File: src/rtl/lsu_mem_stage.sv
// lsu_mem_stage: load/store unit after the execute ALU.
// Captures one operation at a time, runs a req/ack handshake to a
// variable-latency data memory, builds byte strobes / lane-replicated store
// data, and extracts + sign/zero-extends load data.
// Optional macro LSU_MISALIGN_TRAP_EN: misaligned accesses are not issued
// to memory; they complete immediately with misaligned=1 and rdata=0.
module lsu_mem_stage #(
    parameter int DATA_WIDTH = 32,
    parameter int STRB_WIDTH = DATA_WIDTH / 8
) (
    input  logic                  clk,
    input  logic                  rst,
    input  logic                  req_valid,
    output logic                  req_ready,
    input  logic                  read_en,
    input  logic                  write_en,
    input  logic [1:0]            type_control,
    input  logic                  sign_ext,
    input  logic [DATA_WIDTH-1:0] addr,
    input  logic [DATA_WIDTH-1:0] wdata,
    output logic                  mem_req,
    output logic                  mem_we,
    output logic [DATA_WIDTH-1:0] mem_addr,
    output logic [STRB_WIDTH-1:0] mem_wstrb,
    output logic [DATA_WIDTH-1:0] mem_wdata,
    input  logic                  mem_ack,
    input  logic [DATA_WIDTH-1:0] mem_rdata,
    output logic                  rsp_valid,
    output logic [DATA_WIDTH-1:0] rdata,
    output logic                  misaligned
);

    typedef enum logic [1:0] {IDLE, REQ, RESP} state_t;

    state_t state, state_nxt;

    logic [DATA_WIDTH-1:0] a_q, wd_q, rdata_q, load_ext;
    logic [1:0]            size_q;
    logic                  sext_q, we_q, mis_q;

    logic accept, access_in, mis_in, trap_in;

    assign accept    = (state == IDLE) && req_valid;
    assign access_in = read_en | write_en;
    // Byte accesses can never be misaligned; 11 behaves as word.
    assign mis_in    = ((type_control == 2'b01) && addr[0]) ||
                       (type_control[1] && (addr[1:0] != 2'b00));
`ifdef LSU_MISALIGN_TRAP_EN
    assign trap_in   = access_in & mis_in;
`else
    assign trap_in   = 1'b0;
`endif

    // State register
    always_ff @(posedge clk or posedge rst) begin
        if (rst) state <= IDLE;
        else     state <= state_nxt;
    end

    // Next-state: no-ops and trapped accesses skip the memory phase
    always_comb begin
        state_nxt = state;
        case (state)
            IDLE:    if (req_valid) state_nxt = (access_in && !trap_in) ? REQ : RESP;
            REQ:     if (mem_ack)   state_nxt = RESP;
            RESP:    state_nxt = IDLE;
            default: state_nxt = IDLE;
        endcase
    end

    // Handshake outputs decoded from state
    always_comb begin
        req_ready  = (state == IDLE);
        mem_req    = (state == REQ);
        rsp_valid  = (state == RESP);
        misaligned = (state == RESP) && mis_q;
    end

    // Capture the operation at acceptance; held stable through REQ
    always_ff @(posedge clk or posedge rst) begin
        if (rst) begin
            a_q    <= '0;
            wd_q   <= '0;
            size_q <= 2'b00;
            sext_q <= 1'b0;
            we_q   <= 1'b0;
            mis_q  <= 1'b0;
        end else if (accept) begin
            a_q    <= addr;
            wd_q   <= wdata;
            size_q <= type_control;
            sext_q <= sign_ext;
            we_q   <= write_en;
            mis_q  <= access_in & mis_in;
        end
    end

    // Load lane select and extension; misaligned halves/words fall back to
    // the naturally aligned lane because only a[1] (half) or nothing (word) is used
    always_comb begin
        load_ext = mem_rdata;
        case (size_q)
            2'b00: begin
                case (a_q[1:0])
                    2'd0: load_ext = {{24{sext_q & mem_rdata[7]}},  mem_rdata[7:0]};
                    2'd1: load_ext = {{24{sext_q & mem_rdata[15]}}, mem_rdata[15:8]};
                    2'd2: load_ext = {{24{sext_q & mem_rdata[23]}}, mem_rdata[23:16]};
                    default: load_ext = {{24{sext_q & mem_rdata[31]}}, mem_rdata[31:24]};
                endcase
            end
            2'b01: begin
                if (a_q[1]) load_ext = {{16{sext_q & mem_rdata[31]}}, mem_rdata[31:16]};
                else        load_ext = {{16{sext_q & mem_rdata[15]}}, mem_rdata[15:0]};
            end
            default: load_ext = mem_rdata;
        endcase
    end

    // Result register: updated only on entry to RESP so it holds between responses
    always_ff @(posedge clk or posedge rst) begin
        if (rst)
            rdata_q <= '0;
        else if (accept && (state_nxt == RESP))
            rdata_q <= '0;
        else if ((state == REQ) && mem_ack)
            rdata_q <= we_q ? '0 : load_ext;
    end

    assign rdata    = rdata_q;
    assign mem_we   = we_q;
    assign mem_addr = {a_q[DATA_WIDTH-1:2], 2'b00};

    // Store lane strobes and replicated store data
    always_comb begin
        mem_wstrb = '0;
        mem_wdata = wd_q;
        case (size_q)
            2'b00: begin
                mem_wstrb = 4'b0001 << a_q[1:0];
                mem_wdata = {4{wd_q[7:0]}};
            end
            2'b01: begin
                mem_wstrb = a_q[1] ? 4'b1100 : 4'b0011;
                mem_wdata = {2{wd_q[15:0]}};
            end
            default: mem_wstrb = 4'b1111;
        endcase
        if (!we_q) mem_wstrb = '0;
    end

endmodule

File: config.mk
export PLATFORM = asap7
export DESIGN_NAME = lsu_mem_stage
export DESIGN_NICKNAME = d
export VERILOG_FILES = /design/src/rtl/lsu_mem_stage.sv
export SDC_FILE = /design/constraint.sdc
export NUM_CORES = 1
export LEC_CHECK = 0
export ABC_CLOCK_PERIOD_IN_PS = 368
export BUFFER_PORTS_ARGS = -buffer_cell BUFx2_ASAP7_75t_R
export CAP_MARGIN = 20
export CORE_ASPECT_RATIO = 1.2
export CORE_MARGIN = 0.75
export CORE_UTILIZATION = 30
export CORNER = BC
export CTS_CLUSTER_DIAMETER = 40
export DETAILED_ROUTE_END_ITERATION = 12
export RECOVER_POWER = 100
export SYNTH_ARGS = -nofsm -noshare
export SYNTH_HDL_FRONTEND = slang
export SYNTH_SLANG_ARGS = --single-unit
File: constraint.sdc
# times in ps, capacitances in fF
create_clock -name clk -period 368 [get_ports clk]
set_input_delay 0 -clock clk [delete_from_list [all_inputs] [get_ports clk]]
set_output_delay 0 -clock clk [all_outputs]
set_load 2 [all_outputs]
After elaboration in Yosys (flattened, before gate mapping)
Cells that the tools add are included.
{"block": "classes", "n_reduce_logical": 12, "n_bitwise": 6, "n_mux": 14, "n_eq_ne": 7, "shift": 1}
{"operator": "32-bit two-way mux", "n": 4}
{"operator": "32-bit case mux with 2 select lines", "n": 2}
{"operator": "32-bit case mux with 3 select lines", "n": 1}
{"operator": "2-bit by 1-bit equality test with 1-bit output (second input constant)", "n": 4}
{"operator": "4-bit two-way mux", "n": 2}
{"operator": "4-bit case mux with 2 select lines", "n": 1}
{"operator": "2-bit equality test (second input constant)", "n": 3}
{"operator": "1-bit logical AND", "n": 6}
{"operator": "2-bit zero test", "n": 3}
{"operator": "2-bit two-way mux", "n": 3}
{"operator": "1-bit bitwise AND", "n": 5}
{"operator": "2-bit case mux with 2 select lines", "n": 1}
{"operator": "2-bit nonzero test", "n": 2}
{"operator": "1-bit by 2-bit << shifter with 4-bit output (first input constant)", "n": 1}
{"operator": "1-bit logical OR", "n": 1}
{"operator": "1-bit bitwise OR", "n": 1}
{"block": "word_totals", "wordCells": 48, "inputBits": 105, "out_inout_bits": 105, "ff_bits": 103}

Logic depth before layout (Yosys ltp)
Gate-level depths: netlist (run 1).
{"block": "depth", "ltp_word": 7, "depth_mapped": 6, "mapped_depth_nobuf": 6}

Worst setup path before layout (run 1)
No wires, ideal clock.
{"block": "synth_timing", "kind": "register to register", "start": "register size_q[0]", "end": "register rdata_q[7] (netlist: rdata[7])", "stages_incl_launch_ff": 6, "synth_period_minus_slack_ps": 174.8, "required_ps": 352.4, "arrival_ps": 159.2, "setup_time_ps": 15.6, "slack_ps": 193.2, "path_buffers": 0, "cell_sequence": "DFFASRHQNx1 -> NAND2x2 -> NOR2x2 -> AOI22x1 -> OA211x2 -> OAI22x1"}
{"block": "synth_via", "elab_chain_cells": 5, "elab_cells_between_ends": 6, "cone_classes": "eq/ne (1); mux (4); reduce/logical (1)"}
{"item": "start, declared", "line_no": "38", "text": "logic [1:0] size_q;"}
{"item": "start signal, assigned", "line_no": "91", "text": "size_q <= type_control;"}
{"item": "2-bit by 1-bit equality test with 1-bit output / 2-bit zero test (equally long branches)", "line_no": "102", "text": "case (size_q)"}
{"item": "32-bit case mux with 2 select lines (*)", "line_no": "102"}
{"item": "32-bit two-way mux (*)", "line_no": "126", "text": "rdata_q <= we_q ? '0 : load_ext;"}
{"item": "32-bit two-way mux (*)", "line_no": "125", "text": "else if ((state == REQ) && mem_ack)"}
{"item": "32-bit two-way mux (*)", "line_no": "123", "text": "else if (accept && (state_nxt == RESP))"}
{"item": "end signal, assigned", "line_no": "126"}
{"item": "end, declared", "line_no": "37", "text": "logic [DATA_WIDTH-1:0] a_q, wd_q, rdata_q, load_ext;"}
Mark *: on every way between the ends. The rest lies on a longest branch, timed or not. The select of a mux whose other input is x is not followed.
A chain may end at the register's enable or synchronous reset.

Worst setup path in the final report (run 1)
{"block": "layout_timing", "start": "register size_q[1]", "end": "register rdata_q[8] (netlist: rdata[8])"}
The elaborated chain is that of the path after synthesis.

==> results of run 1 <==
==> cells in the final DEF, fill, tap and decap left out <==
| cell type | netlist | layout |
|---|---|---|
| AO32x1_ASAP7_75t_R | 1 | 1 |
| AO22x1_ASAP7_75t_R | 21 | 25 |
| TIELOx1_ASAP7_75t_R | 1 | 2 |
| AOI22x1_ASAP7_75t_R | 1 | 1 |
| BUFx12_ASAP7_75t_R | 0 | 1 |
| INVx5_ASAP7_75t_R | 0 | 2 |
| AO222x2_ASAP7_75t_R | 7 | 7 |
| AND2x4_ASAP7_75t_R | 2 | 1 |
| BUFx4_ASAP7_75t_R | 0 | 9 |
| INVx2_ASAP7_75t_R | 4 | 2 |
| NOR2x2_ASAP7_75t_R | 1 | 1 |
| OA211x2_ASAP7_75t_R | 10 | 10 |
| BUFx8_ASAP7_75t_R | 0 | 1 |
| OR2x2_ASAP7_75t_R | 2 | 2 |
| NOR2x1_ASAP7_75t_R | 2 | 2 |
| AND2x2_ASAP7_75t_R | 15 | 16 |
| DFFASRHQNx1_ASAP7_75t_R | 103 | 103 |
| OA222x2_ASAP7_75t_R | 8 | 8 |
| BUFx3_ASAP7_75t_R | 12 | 2 |
| OAI22x1_ASAP7_75t_R | 8 | 8 |
| INVx1_ASAP7_75t_R | 92 | 94 |
| AND3x1_ASAP7_75t_R | 4 | 4 |
| OAI21x1_ASAP7_75t_R | 1 | 1 |
| AO22x2_ASAP7_75t_R | 19 | 15 |
| OA21x2_ASAP7_75t_R | 90 | 90 |
| BUFx2_ASAP7_75t_R | 67 | 603 |
| TIEHIx1_ASAP7_75t_R | 1 | 103 |
| NAND2x2_ASAP7_75t_R | 3 | 2 |
| NAND2x1_ASAP7_75t_R | 43 | 44 |
| AOI21x1_ASAP7_75t_R | 10 | 10 |
| AO21x1_ASAP7_75t_R | 71 | 72 |
| INVx4_ASAP7_75t_R | 0 | 3 |
| OR4x1_ASAP7_75t_R | 1 | 1 |
==> kinds of logic (layout without fill, tap and decap cells) <==
group,after synthesis,count (layout),synth area share
simple gates,73,73,0.08033
compound gates,248,248,0.3276
other cells,2,105,0.001041
flops,103,103,0.4646
buf+inv,178,717,0.1265
==> power by group <==
part           switching (uW)  internal (uW)
clock network             156           99.3
registers                 106            600
logic                     596            717
total                     858           1420
==> state kept, by name, summed over array words and instances (netlist names) <==
name    cells
rdata      32
size_q      2
mem_we      1
state       2
wd_q       32
mis_q       1
a_q        32
sext_q      1
==> worst register-to-register path, stage by stage (launching register included) <==
cell and delay (ps):
DFFASRHQNx1_ASAP7_75t_R 93, NAND2x1_ASAP7_75t_R 91, NOR2x2_ASAP7_75t_R 34, AOI22x1_ASAP7_75t_R 36
OA222x2_ASAP7_75t_R 31, BUFx2_ASAP7_75t_R 14, OAI22x1_ASAP7_75t_R 7, BUFx2_ASAP7_75t_R 18
==> metrics by stage <==
stage          hold WS, ps  cell area [um2]  power (uW)    util  instances
6_report             3.251            131.8        2274  0.4784       1380
5_1_grt            -0.3418            131.8        2356  0.4784       1380
4_1_cts             -38.21            118.0        2174  0.4283       1186
3_5_place_dp         16.41            101.8        1794  0.3694        972
3_3_place_gp         16.32            101.8        1792  0.3694        972
2_1_floorplan        4.883            88.54        1583       -        707
==> metal layers <==
metal	track usage	wire length, um	vias to the layer above
M7	0	0	-
M6	0	0	0
M5	0.02385	76	0
M4	0.03819	312	85
M3	0.1702	1282	593
M2	0.1815	867	4432
M1	-	-	3164
==> final cells by class <==
| class | instances | area [um2] |
|---|---|---|
| clock buffer | 11 | 1.327 |
| clock inverter | 5 | 0.4666 |
| fill | 1419 | 143.7 |
| inverter | 96 | 4.228 |
| multi-input combinational | 321 | 34.09 |
| sequential | 103 | 39.05 |
| tap | 134 | 3.907 |
| tie | 105 | 4.593 |
| timing repair buffer | 605 | 44.13 |
==> cell usage after synthesis (all sizes together) <==
library cell | n | area [um2]
AO32 | 1 | 0.1166
TIELO | 1 | 0.04374
AND3 | 4 | 0.3499
AO21 | 72 | 6.313
OAI21 | 1 | 0.1166
OR4 | 1 | 0.1021
OA21 | 90 | 9.185
NOR2 | 3 | 0.3208
DFFASRHQN | 103 | 39.05
AO22 | 40 | 5.526
NAND2 | 46 | 4.199
OR2 | 2 | 0.1750
BUF | 82 | 6.371
OA222 | 8 | 1.400
TIEHI | 1 | 0.04374
AOI22 | 1 | 0.1458
INV | 96 | 4.257
AOI21 | 10 | 1.166
OAI22 | 8 | 1.166
AO222 | 7 | 1.225
AND2 | 17 | 1.604
OA211 | 10 | 1.166
==> how the worst max path moves through the flow <==
| stage | start | end | slack [ps] |
|---|---|---|---|
| CTS | size_q[1] | mem_wdata[19] | 73 |
| global placement | size_q[1] | rdata[9] | 108 |
| detailed placement | size_q[1] | rdata[9] | 106 |
| global route | size_q[1] | rdata[8] | 30 |
| floorplan | rst | a_q[0] | 179 |
| finish | size_q[1] | rdata[8] | 41 |
==> repair_timing <==
item                      4_1_cts  5_1_grt
setup buffers                   0        0
hold buffers                  198      194
hold endpoints to repair      135      135
==> Flow_metrics.wiki, run 1 <==
{| class="wikitable"
! Metric !! Value
|-
| Outcome || complete, no violations
|-
| Worst-path cell with the longest stage delay || DFFASRHQNx1_ASAP7_75t_R
|-
| Height of the die || 19.83 um
|-
| Core area || 275.5 um2
|-
| RR Startpoint || size_q[1]
|-
| Number of buffer and inverter stages on the critical path || 2
|-
| Synthesized netlist cell count || 604
|-
| Die outline area || between 300 and 400 um2
|-
| Drt via density || 5.996
|-
| Pwr/cell area || ~17,000 mW/mm2
|-
| R2r endpoint || rdata[8]
|-
| Worst setup path class || reg2reg
|-
| Area growth, synth to finish || 56.82%
|-
| Routed wire length per instance || 1.840 um
|-
| Number of buffers created by CTS || 9
|-
| Maximum fanout along the worst path || 22
|-
| TritonCTS clock tree || built
|-
| Number of nets in the layout || approximately 1,300
|-
| Die span in x || around 17 um
|-
| RePlAce Congestion || roughly 0.54
|-
| Required time at the worst-slack endpoint || 416 ps
|-
| Global-route wire length before repair || 3544 um
|-
| Worst slew margin relative to its limit || 0.1405
|-
| Number of antenna diodes || 0
|-
| Worst setup timing slack at the placement stage || approximately 110 ps
|-
| I/O pin count || 210
|-
| Total count of max-transition violations in the final report || 0
|-
| Worst VDD drop || slightly below 4000 uV
|-
| Number of global-route vias before repair || just under 7,000
|-
| Placement Rows || 67
|-
| Maximum clock frequency || 3.055 GHz
|-
| CTS HTree Levels || 3
|-
| Register clock-pin slew on the reported worst setup and hold paths || 24 ps
|-
| Syn avg cell area || roughly 0.14 um2
|-
| Top cell family by delay on the critical path || simple AND/OR/NAND/NOR gates
|-
| Pin count of the biggest net entering global routing || just over 70
|-
| Largest incremental delay on the critical path || 93 ps
|-
| R2r worst-path depth || 7
|-
| Yosys reg bits || roughly 100
|-
| Proportion of layout cells with a drive suffix above 1 || 0.6220
|-
| Total DRC errors in the routed layout || 0
|-
| Clk Latency, worst-skew pair || approximately 50 ps
|-
| Number of gates on the worst path with buffers counted || 7
|-
| Count of antenna-violating nets left after detailed routing || 0
|-
| Most common cell type on the critical path || BUFx2_ASAP7_75t_R
|-
| Detailed-router iteration count before antenna repair || 4
|-
| Max Clock Skew || between 3 and 4 ps
|-
| MaxCap Viol Count || 0
|-
| DRC marker count from the first detailed-route iteration || 140
|-
| Portion of the post-synthesis area used by sequential elements || 0.4646
|-
| Hold Crit Depth || 6
|-
| DR vias || between 8,000 and 9,000
|-
| Final setup violation count || 0
|-
| Worst-path cell chain || NAND2x1 -> NOR2x2 -> AOI22x1 -> OA222x2 -> BUFx2 -> OAI22x1 -> BUFx2
|-
| Leakage || 0.06389 uW
|-
| Type of element launching the critical path || flip-flop
|-
| Setup crit end kind || flip-flop
|-
| Global-route congestion overflow total || 0
|-
| Post-layout min period || around 330 ps
|-
| Hold Crit Endpoint || rdata[9]
|-
| Final setup TNS || 0 ps
|-
| Num Clock Sinks || approximately 100
|-
| HPWL after detailed placement || between 1500 and 2000 um
|-
| Unrepaired setup endpoints after global routing || no
|-
| Hold Crit Class || in2reg
|-
| Distinct cells, synth || 30
|-
| Share of the clock period used by the worst path || 0.8896
|-
| Worst Slack Setup Final || between 40 and 50 ps
|-
| Setup slack of the worst register-to-register path || between 40 and 50 ps
|-
| Detailed-route wire length || about 2500 um
|-
| Count of yosys warnings during synthesis || 1
|-
| Tightest Pin Transition || between 200 and 300 ps
|-
| Final Hold Vio Count || 0
|-
| Worst Path Arrival || between 300 and 400 ps
|-
| Hold Crit Start || mem_rdata[9]
|-
| Total of cells resized after clock tree synthesis || 0
|-
| Clock root cell || BUFx4_ASAP7_75t_R
|-
| Overall Global Routing Usage || 0.08450
|-
| Number of buffers between clock root and the deepest sink || 2
|-
| Post-Syn Area || about 84 um2
|-
| Initial cell density of the core || 0.3051
|-
| Port Buffer Count || 207
|}
Note: power is estimated with default switching activity, not from simulation.
==> inputs of run 2 (changes only) <==
--- a/config.mk
+++ b/config.mk
@@ -14,6 +14,7 @@
 export CORNER = BC
 export CTS_CLUSTER_DIAMETER = 40
 export DETAILED_ROUTE_END_ITERATION = 12
+export MAX_ROUTING_LAYER = M5
 export RECOVER_POWER = 100
 export SYNTH_ARGS = -nofsm -noshare
 export SYNTH_HDL_FRONTEND = slang
==> Flow_metrics.wiki, run 2 (synthesis results as in run 1) <==
{| class="wikitable"
! Metric !! Value
|-
| Outcome || complete, no violations (unchanged)
|-
| Routed wire length per instance || 1.819 um (was 1.840 um)
|-
| Setup slack of the worst register-to-register path || 37 ps (was 41 ps)
|-
| Total DRC errors in the routed layout || 0 (unchanged)
|-
| Switch share || 0.3761 (was 0.3773)
|-
| Port Buffer Count || 207 (unchanged)
|-
| Pin count of the biggest net entering global routing || 71 (unchanged)
|-
| Placement Rows || 67 (unchanged)
|-
| Total count of max-transition violations in the final report || 0 (unchanged)
|-
| Share of the clock period used by the worst path || 0.8997 (was 0.8896)
|-
| Worst Path Arrival || 370 ps (was 375 ps)
|-
| Worst slew margin relative to its limit || 0.1410 (was 0.1405)
|-
| Area growth, synth to finish || 56.57% (was 56.82%)
|-
| Wire length on M4 || 279 um (was 312 um)
|-
| Post-layout min period || 331.1 ps (was 327.4 ps)
|-
| CTS HTree Levels || 3 (unchanged)
|-
| Core area || 275.5 um2 (unchanged)
|-
| Gate power share || 0.577 (about the same)
|-
| Final setup TNS || 0 ps (unchanged)
|-
| DR vias || 8,169 (was 8,274)
|-
| Pwr/cell area || 17,220 mW/mm2 (was 17,250 mW/mm2)
|-
| RePlAce Congestion || 0.5851 (was 0.5402)
|-
| Detailed-route wire length || 2505 um (was 2539 um)
|-
| Global-route congestion overflow total || 0 (unchanged)
|-
| Count of buffers added by post-CTS timing repair for setup || 0 (unchanged)
|-
| Hold Crit Depth || 5 (was 6)
|-
| Worst VDD drop || 4184 uV (was 3919 uV)
|-
| Type of element launching the critical path || flip-flop (unchanged)
|-
| Number of buffers between clock root and the deepest sink || 2 (unchanged)
|-
| RR Startpoint || state[0] (was size_q[1])
|-
| Clock root cell || BUFx4_ASAP7_75t_R (unchanged)
|-
| MaxCap Viol Count || 0 (unchanged)
|-
| Unrepaired setup endpoints after global routing || no (unchanged)
|-
| Count of antenna-violating nets left after detailed routing || 0 (unchanged)
|-
| R2r endpoint || wd_q[15] (was rdata[8])
|-
| Clk Latency, worst-skew pair || 52 ps (was 51 ps)
|-
| Internal power component || 1414 uW (was 1416 uW)
|-
| HPWL after detailed placement || 1638 um (was 1624 um)
|-
| M2 WL || 881 um (was 867 um)
|-
| Overall Global Routing Usage || 0.1107 (was 0.08450)
|-
| Worst setup path class || reg2reg (unchanged)
|-
| Drt via density || 5.932 (was 5.996)
|-
| Proportion of layout cells with a drive suffix above 1 || 0.6219 (was 0.6220)
|-
| Maximum clock frequency || 3.020 GHz (was 3.055 GHz)
|-
| Height of the die || 19.83 um (unchanged)
|-
| Detailed-router iteration count before antenna repair || 4 (unchanged)
|-
| Most common library cell in the layout ignoring fill and taps || BUFx2_ASAP7_75t_R (unchanged)
|-
| Number of buffers created by CTS || 9 (unchanged)
|-
| Hold Crit Class || in2reg (unchanged)
|-
| Leakage || 0.06383 uW (was 0.06389 uW)
|-
| Required time at the worst-slack endpoint || 406 ps (was 416 ps)
|-
| Hold Crit Start || mem_rdata[15] (was mem_rdata[9])
|-
| Setup crit end kind || flip-flop (unchanged)
|-
| Number of global-route vias before repair || 6,988 (was 6,950)
|-
| Global-route wire length before repair || 3546 um (was 3544 um)
|-
| FILL cells || 1,447 (was 1,419)
|-
| Clk network pwr share || 0.112 (about the same)
|-
| Total power || 2266 uW (was 2274 uW)
|-
| Maximum fanout along the worst path || 54 (was 22)
|-
| Die outline area || 332.8 um2 (unchanged)
|-
| Final setup violation count || 0 (unchanged)
|-
| Number of antenna diodes || 0 (unchanged)
|-
| Register clock-pin slew on the reported worst setup and hold paths || 24 ps (about the same)
|-
| Number of nets in the layout || 1,343 (was 1,346)
|-
| Most frequent cells in the layout || BUFx2_ASAP7_75t_R, DFFASRHQNx1_ASAP7_75t_R, TIEHIx1_ASAP7_75t_R (unchanged)
|-
| Sequential cell fraction of total power || 0.311 (was 0.310)
|-
| DRC marker count from the first detailed-route iteration || 163 (was 140)
|-
| DR WL M3 || 1259 um (was 1282 um)
|-
| Hold Crit Endpoint || rdata[15] (was rdata[9])
|-
| Die span in x || 16.78 um (unchanged)
|-
| Num Clock Sinks || 103 (unchanged)
|-
| Max Clock Skew || 4.259 ps (was 3.933 ps)
|-
| I/O pin count || 210 (unchanged)
|-
| Net switching power figure || 852.2 uW (was 857.8 uW)
|-
| Initial cell density of the core || 0.3051 (unchanged)
|-
| Tightest Pin Transition || 274.9 ps (was 275.0 ps)
|-
| Final Hold Vio Count || 0 (unchanged)
|-
| TritonCTS clock tree || built (unchanged)
|-
| R2r worst-path depth || 6 (was 7)
|}
==> run 2: changes by cell type in the layout (fill, tap and decap cells not counted), sizes merged <==
cell  before  now
BUF      616  613
==> run 2: area by class of cell <==
class	count	area, um2	area share
repair buffers	602	43.93	0.3339
flip-flops and latches	103	39.05	0.2967
clock inverters	5	0.4520	0.003435
inverters	96	4.214	0.03202
multi-input cells	321	34.12	0.2593
tie cells	105	4.593	0.03490
clock buffers	11	1.327	0.01008
well taps	134	3.907	0.02970
==> run 2: routing by layer <==
metal	part of all wire	GRT usage
M2	0.35	0.1876
M3	0.50	0.1702
M4	0.11	0.03370
M5	0.034	0.02496
M6	0	-
M7	0	-
==> run 2: how the worst max path moves through the flow <==
stage / from / endpoint / slack, ps / cells past startpoint
2_1_floorplan: rst / a_q[0] / 179 / 1
3_3_place_gp: size_q[1] / rdata[13] / 108 / 5
3_5_place_dp: size_q[1] / rdata[14] / 107 / 5
4_1_cts: size_q[1] / mem_wdata[18] / 74 / 5
5_1_grt: state[0] / wd_q[15] / 29 / 6
6_report: state[0] / wd_q[15] / 37 / 6
==> run 2: worst max-delay path: stages, from the launching register on <==
cell                     delay, ps
DFFASRHQNx1_ASAP7_75t_R         63
AND2x2_ASAP7_75t_R              78
NAND2x2_ASAP7_75t_R             12
BUFx2_ASAP7_75t_R               47
NAND2x1_ASAP7_75t_R             29
OA21x2_ASAP7_75t_R              19
BUFx2_ASAP7_75t_R               13
==> run 2: power groups by stage <==
stage               sequential (uW)  combinational (uW)  clock, uW
floorplan                       685                 898          0
global placement                718                1070          0
detailed placement              719                1080          0
CTS                             705                1210        258
global route                    714                1360        270
finish                          705                1310        255
==> run 2: what timing repair did <==
| action | 4_1_cts | 5_1_grt |
|---|---|---|
| hold buffers | 198 | 191 |
| endpoints found under the hold margin | 135 | 135 |
| gates resized for setup | 0 | 0 |
| endpoints found under the setup margin | 0 | 0 |
==> run 2: per-stage QoR <==
step	cell area, um2	utilization	hold slack (ps)	worst slack [ps]	std cells
final	131.6	0.4777	2.940	36.92	1377
after global routing	131.6	0.4777	-0.2736	28.93	1377
after CTS	118.0	0.4283	-37.82	73.60	1186
after detailed placement	101.8	0.3694	16.40	106.7	972
after global placement	101.8	0.3694	16.32	107.9	972
after floorplan	88.54	-	4.883	178.6	707
==> inputs of run 3 (changes only) <==
--- a/config.mk
+++ b/config.mk
@@ -15,7 +15,7 @@
 export CTS_CLUSTER_DIAMETER = 40
 export DETAILED_ROUTE_END_ITERATION = 12
 export MAX_ROUTING_LAYER = M5
-export RECOVER_POWER = 100
+export RECOVER_POWER = 50
 export SYNTH_ARGS = -nofsm -noshare
 export SYNTH_HDL_FRONTEND = slang
 export SYNTH_SLANG_ARGS = --single-unit
==> Flow_metrics.wiki, run 3 (synthesis results as in run 1) <==
{| class="wikitable"
! Metric !! Value
|-
| Global-route M3 utilization || 0.1702 (unchanged)
|-
| Gate power share || 0.576 (was 0.577)
|-
| Maximum clock frequency || 3.330 GHz (was 3.020 GHz)
|-
| Most common library cell in the layout ignoring fill and taps || BUFx2_ASAP7_75t_R (unchanged)
|-
| M2 track utilization from global routing || 0.1876 (unchanged)
|-
| Sequential cell fraction of total power || 0.311 (about the same)
|-
| Pin count of the biggest net entering global routing || 71 (unchanged)
|-
| Final Hold Vio Count || 0 (unchanged)
|-
| Final setup violation count || 0 (unchanged)
|-
| Port Buffer Count || 207 (unchanged)
|-
| Worst-path cell with the longest stage delay || DFFASRHQNx1_ASAP7_75t_R (was AND2x2_ASAP7_75t_R)
|-
| Pwr/cell area || 17,230 mW/mm2 (was 17,220 mW/mm2)
|-
| Total count of max-transition violations in the final report || 0 (unchanged)
|-
| Die span in x || 16.78 um (unchanged)
|-
| Hold Crit Class || in2reg (unchanged)
|-
| HPWL after detailed placement || 1638 um (unchanged)
|-
| Type of element launching the critical path || flip-flop (unchanged)
|-
| Worst-path cell chain || INVx2 -> BUFx3 -> NAND2x1 -> OA21x2 -> BUFx2 (was AND2x2 -> NAND2x2 -> BUFx2 -> NAND2x1 -> OA21x2 -> BUFx2)
|-
| Most frequent cells in the layout || BUFx2_ASAP7_75t_R, DFFASRHQNx1_ASAP7_75t_R, TIEHIx1_ASAP7_75t_R (unchanged)
|-
| Detailed-router iteration count before antenna repair || 4 (unchanged)
|-
| Internal power component || 1416 uW (was 1414 uW)
|-
| RR Startpoint || size_q[1] (was state[0])
|-
| DRC marker count from the first detailed-route iteration || 163 (unchanged)
|-
| Outcome || complete, no violations (unchanged)
|-
| Number of buffer and inverter stages on the critical path || 3 (was 2)
|-
| Register clock-pin slew on the reported worst setup and hold paths || 24 ps (about the same)
|-
| Worst Slack Setup Final || 67.67 ps (was 36.92 ps)
|-
| Clk Latency, worst-skew pair || 52 ps (about the same)
|-
| Setup crit end kind || output port (was flip-flop)
|-
| Worst setup timing slack at the placement stage || 106.7 ps (unchanged)
|-
| Leakage || 0.06420 uW (was 0.06383 uW)
|-
| Initial cell density of the core || 0.3051 (unchanged)
|-
| Global-route congestion overflow total || 0 (unchanged)
|-
| Number of buffers between clock root and the deepest sink || 2 (unchanged)
|-
| Capture point of the worst path || mem_wdata[19] (was wd_q[15])
|-
| Top cell family by delay on the critical path || buffers and inverters (was simple AND/OR/NAND/NOR gates)
|-
| Total of cells resized after clock tree synthesis || 0 (unchanged)
|-
| CTS HTree Levels || 3 (unchanged)
|-
| Maximum fanout along the worst path || 26 (was 54)
|-
| Number of global-route vias before repair || 6,988 (unchanged)
|-
| Number of gates on the worst path with buffers counted || 5 (was 6)
|-
| Total power || 2271 uW (was 2266 uW)
|-
| Number of antenna diodes || 0 (unchanged)
|-
| Worst VDD drop || 4191 uV (was 4184 uV)
|-
| TritonCTS clock tree || built (unchanged)
|-
| Post-layout min period || 300.3 ps (was 331.1 ps)
|-
| Drt via density || 5.926 (was 5.932)
|-
| Height of the die || 19.83 um (unchanged)
|-
| Area of all placed cells without fillers || 131.8 um2 (was 131.6 um2)
|-
| Setup slack of the worst register-to-register path || 70 ps (was 37 ps)
|-
| R2r worst-path depth || 7 (was 6)
|-
| Clk network pwr share || 0.112 (about the same)
|-
| Global-route wire length before repair || 3546 um (unchanged)
|-
| Hold Crit Start || mem_rdata[15] (unchanged)
|-
| MaxCap Viol Count || 0 (unchanged)
|-
| Area post-placement || 101.8 um2 (unchanged)
|-
| Largest incremental delay on the critical path || 96 ps (was 78 ps)
|-
| Overall Global Routing Usage || 0.1107 (unchanged)
|-
| Proportion of layout cells with a drive suffix above 1 || 0.6275 (was 0.6219)
|-
| Worst Path Arrival || 300 ps (was 370 ps)
|-
| Detailed-route wire length || 2504 um (was 2505 um)
|-
| Count of antenna-violating nets left after detailed routing || 0 (unchanged)
|-
| Tightest Pin Transition || 274.8 ps (was 274.9 ps)
|-
| Max Clock Skew || 4.342 ps (was 4.259 ps)
|-
| M4 track utilization from global routing || 0.03370 (unchanged)
|-
| Clock root cell || BUFx4_ASAP7_75t_R (unchanged)
|-
| Total DRC errors in the routed layout || 0 (unchanged)
|-
| Die outline area || 332.8 um2 (unchanged)
|-
| Unrepaired setup endpoints after global routing || no (unchanged)
|-
| I/O pin count || 210 (unchanged)
|-
| RePlAce Congestion || 0.5851 (unchanged)
|-
| Final setup TNS || 0 ps (unchanged)
|-
| Core area || 275.5 um2 (unchanged)
|-
| Worst setup path class || reg2out (was reg2reg)
|-
| DR vias || 8,160 (was 8,169)
|-
| Worst slew margin relative to its limit || 0.1411 (was 0.1410)
|-
| Routed wire length per instance || 1.818 um (was 1.819 um)
|-
| Net switching power figure || 855.3 uW (was 852.2 uW)
|-
| Num Clock Sinks || 103 (unchanged)
|-
| Placement Rows || 67 (unchanged)
|-
| Switch share || 0.3766 (was 0.3761)
|-
| Layer with the highest usage after global routing || M2 (unchanged)
|-
| Area growth, synth to finish || 56.85% (was 56.57%)
|-
| Number of nets in the layout || 1,343 (unchanged)
|-
| Share of the core filled with cells || 0.4785 (was 0.4777)
|-
| Required time at the worst-slack endpoint || 368 ps (was 406 ps)
|-
| Number of buffers created by CTS || 9 (unchanged)
|-
| Launching instance or port of the critical path || size_q[1] (was state[0])
|-
| Share of the clock period used by the worst path || 0.8161 (was 0.8997)
|-
| R2r endpoint || rdata[9] (was wd_q[15])
|}
[run 3: changes by cell type in the layout (fill, tap and decap cells not counted), moves of 2 or more]
cell,previous run,this run
AO22x1_ASAP7_75t_R,23,21
AO22x2_ASAP7_75t_R,17,19
BUFx2_ASAP7_75t_R,599,597
BUFx3_ASAP7_75t_R,3,5
INVx1_ASAP7_75t_R,95,92
INVx2_ASAP7_75t_R,1,4
[run 3: worst min path at each step]
stage	endpoint	slack (ps)	cells after the start
CTS	size_q[1]	-38	2
global route	rdata[15]	-0.3	5
finish	rdata[15]	3	5
detailed placement	wd_q[23]	16	2
global placement	a_q[22]	16	2
floorplan	a_q[10]	5	1
[run 3: layout make-up]
| class | instances | area (um2) |
|---|---|---|
| Fill cell | 1439 | 143.7 |
| Timing Repair Buffer | 602 | 43.96 |
| Sequential cell | 103 | 39.05 |
| Multi-Input combinational cell | 321 | 34.28 |
| Tie cell | 105 | 4.593 |
| Inverter | 96 | 4.257 |
| Tap cell | 134 | 3.907 |
| Clock buffer | 11 | 1.327 |
| Clock inverter | 5 | 0.4520 |
[run 3: repair_timing]
| item | CTS | global route |
|---|---|---|
| setup endpoints to repair | 0 | 0 |
| setup buffers | 0 | 0 |
| hold buffers | 198 | 191 |
| hold endpoints to repair | 135 | 135 |
[run 3: metrics by stage]
stage | cells | hold WS, ps
after floorplan | 707 | 4.883
after global routing | 1377 | -0.2736
final | 1377 | 2.748
after detailed placement | 972 | 16.40
after CTS | 1186 | -37.82
after global placement | 972 | 16.32
[run 3: power by group through the flow]
stage	clock network [uW]	logic, uW	registers [uW]
floorplan	0	898	685
CTS	258	1210	705
global route	270	1370	717
global placement	0	1070	718
detailed placement	0	1080	719
finish	255	1310	707
[run 3: tightest hold or removal path, delay by kind of cell]
family | cells | cell delay (ps)
AO/OA/AOI/OAI | 1 | 18
AND/OR/NAND/NOR | 1 | 15
buffers and inverters | 3 | 36
[run 3: routing by layer]
metal	wire, um	part of all wire
M7	0	0
M6	0	0
M5	85	0.034
M4	278	0.11
M3	1258	0.50
M2	881	0.35
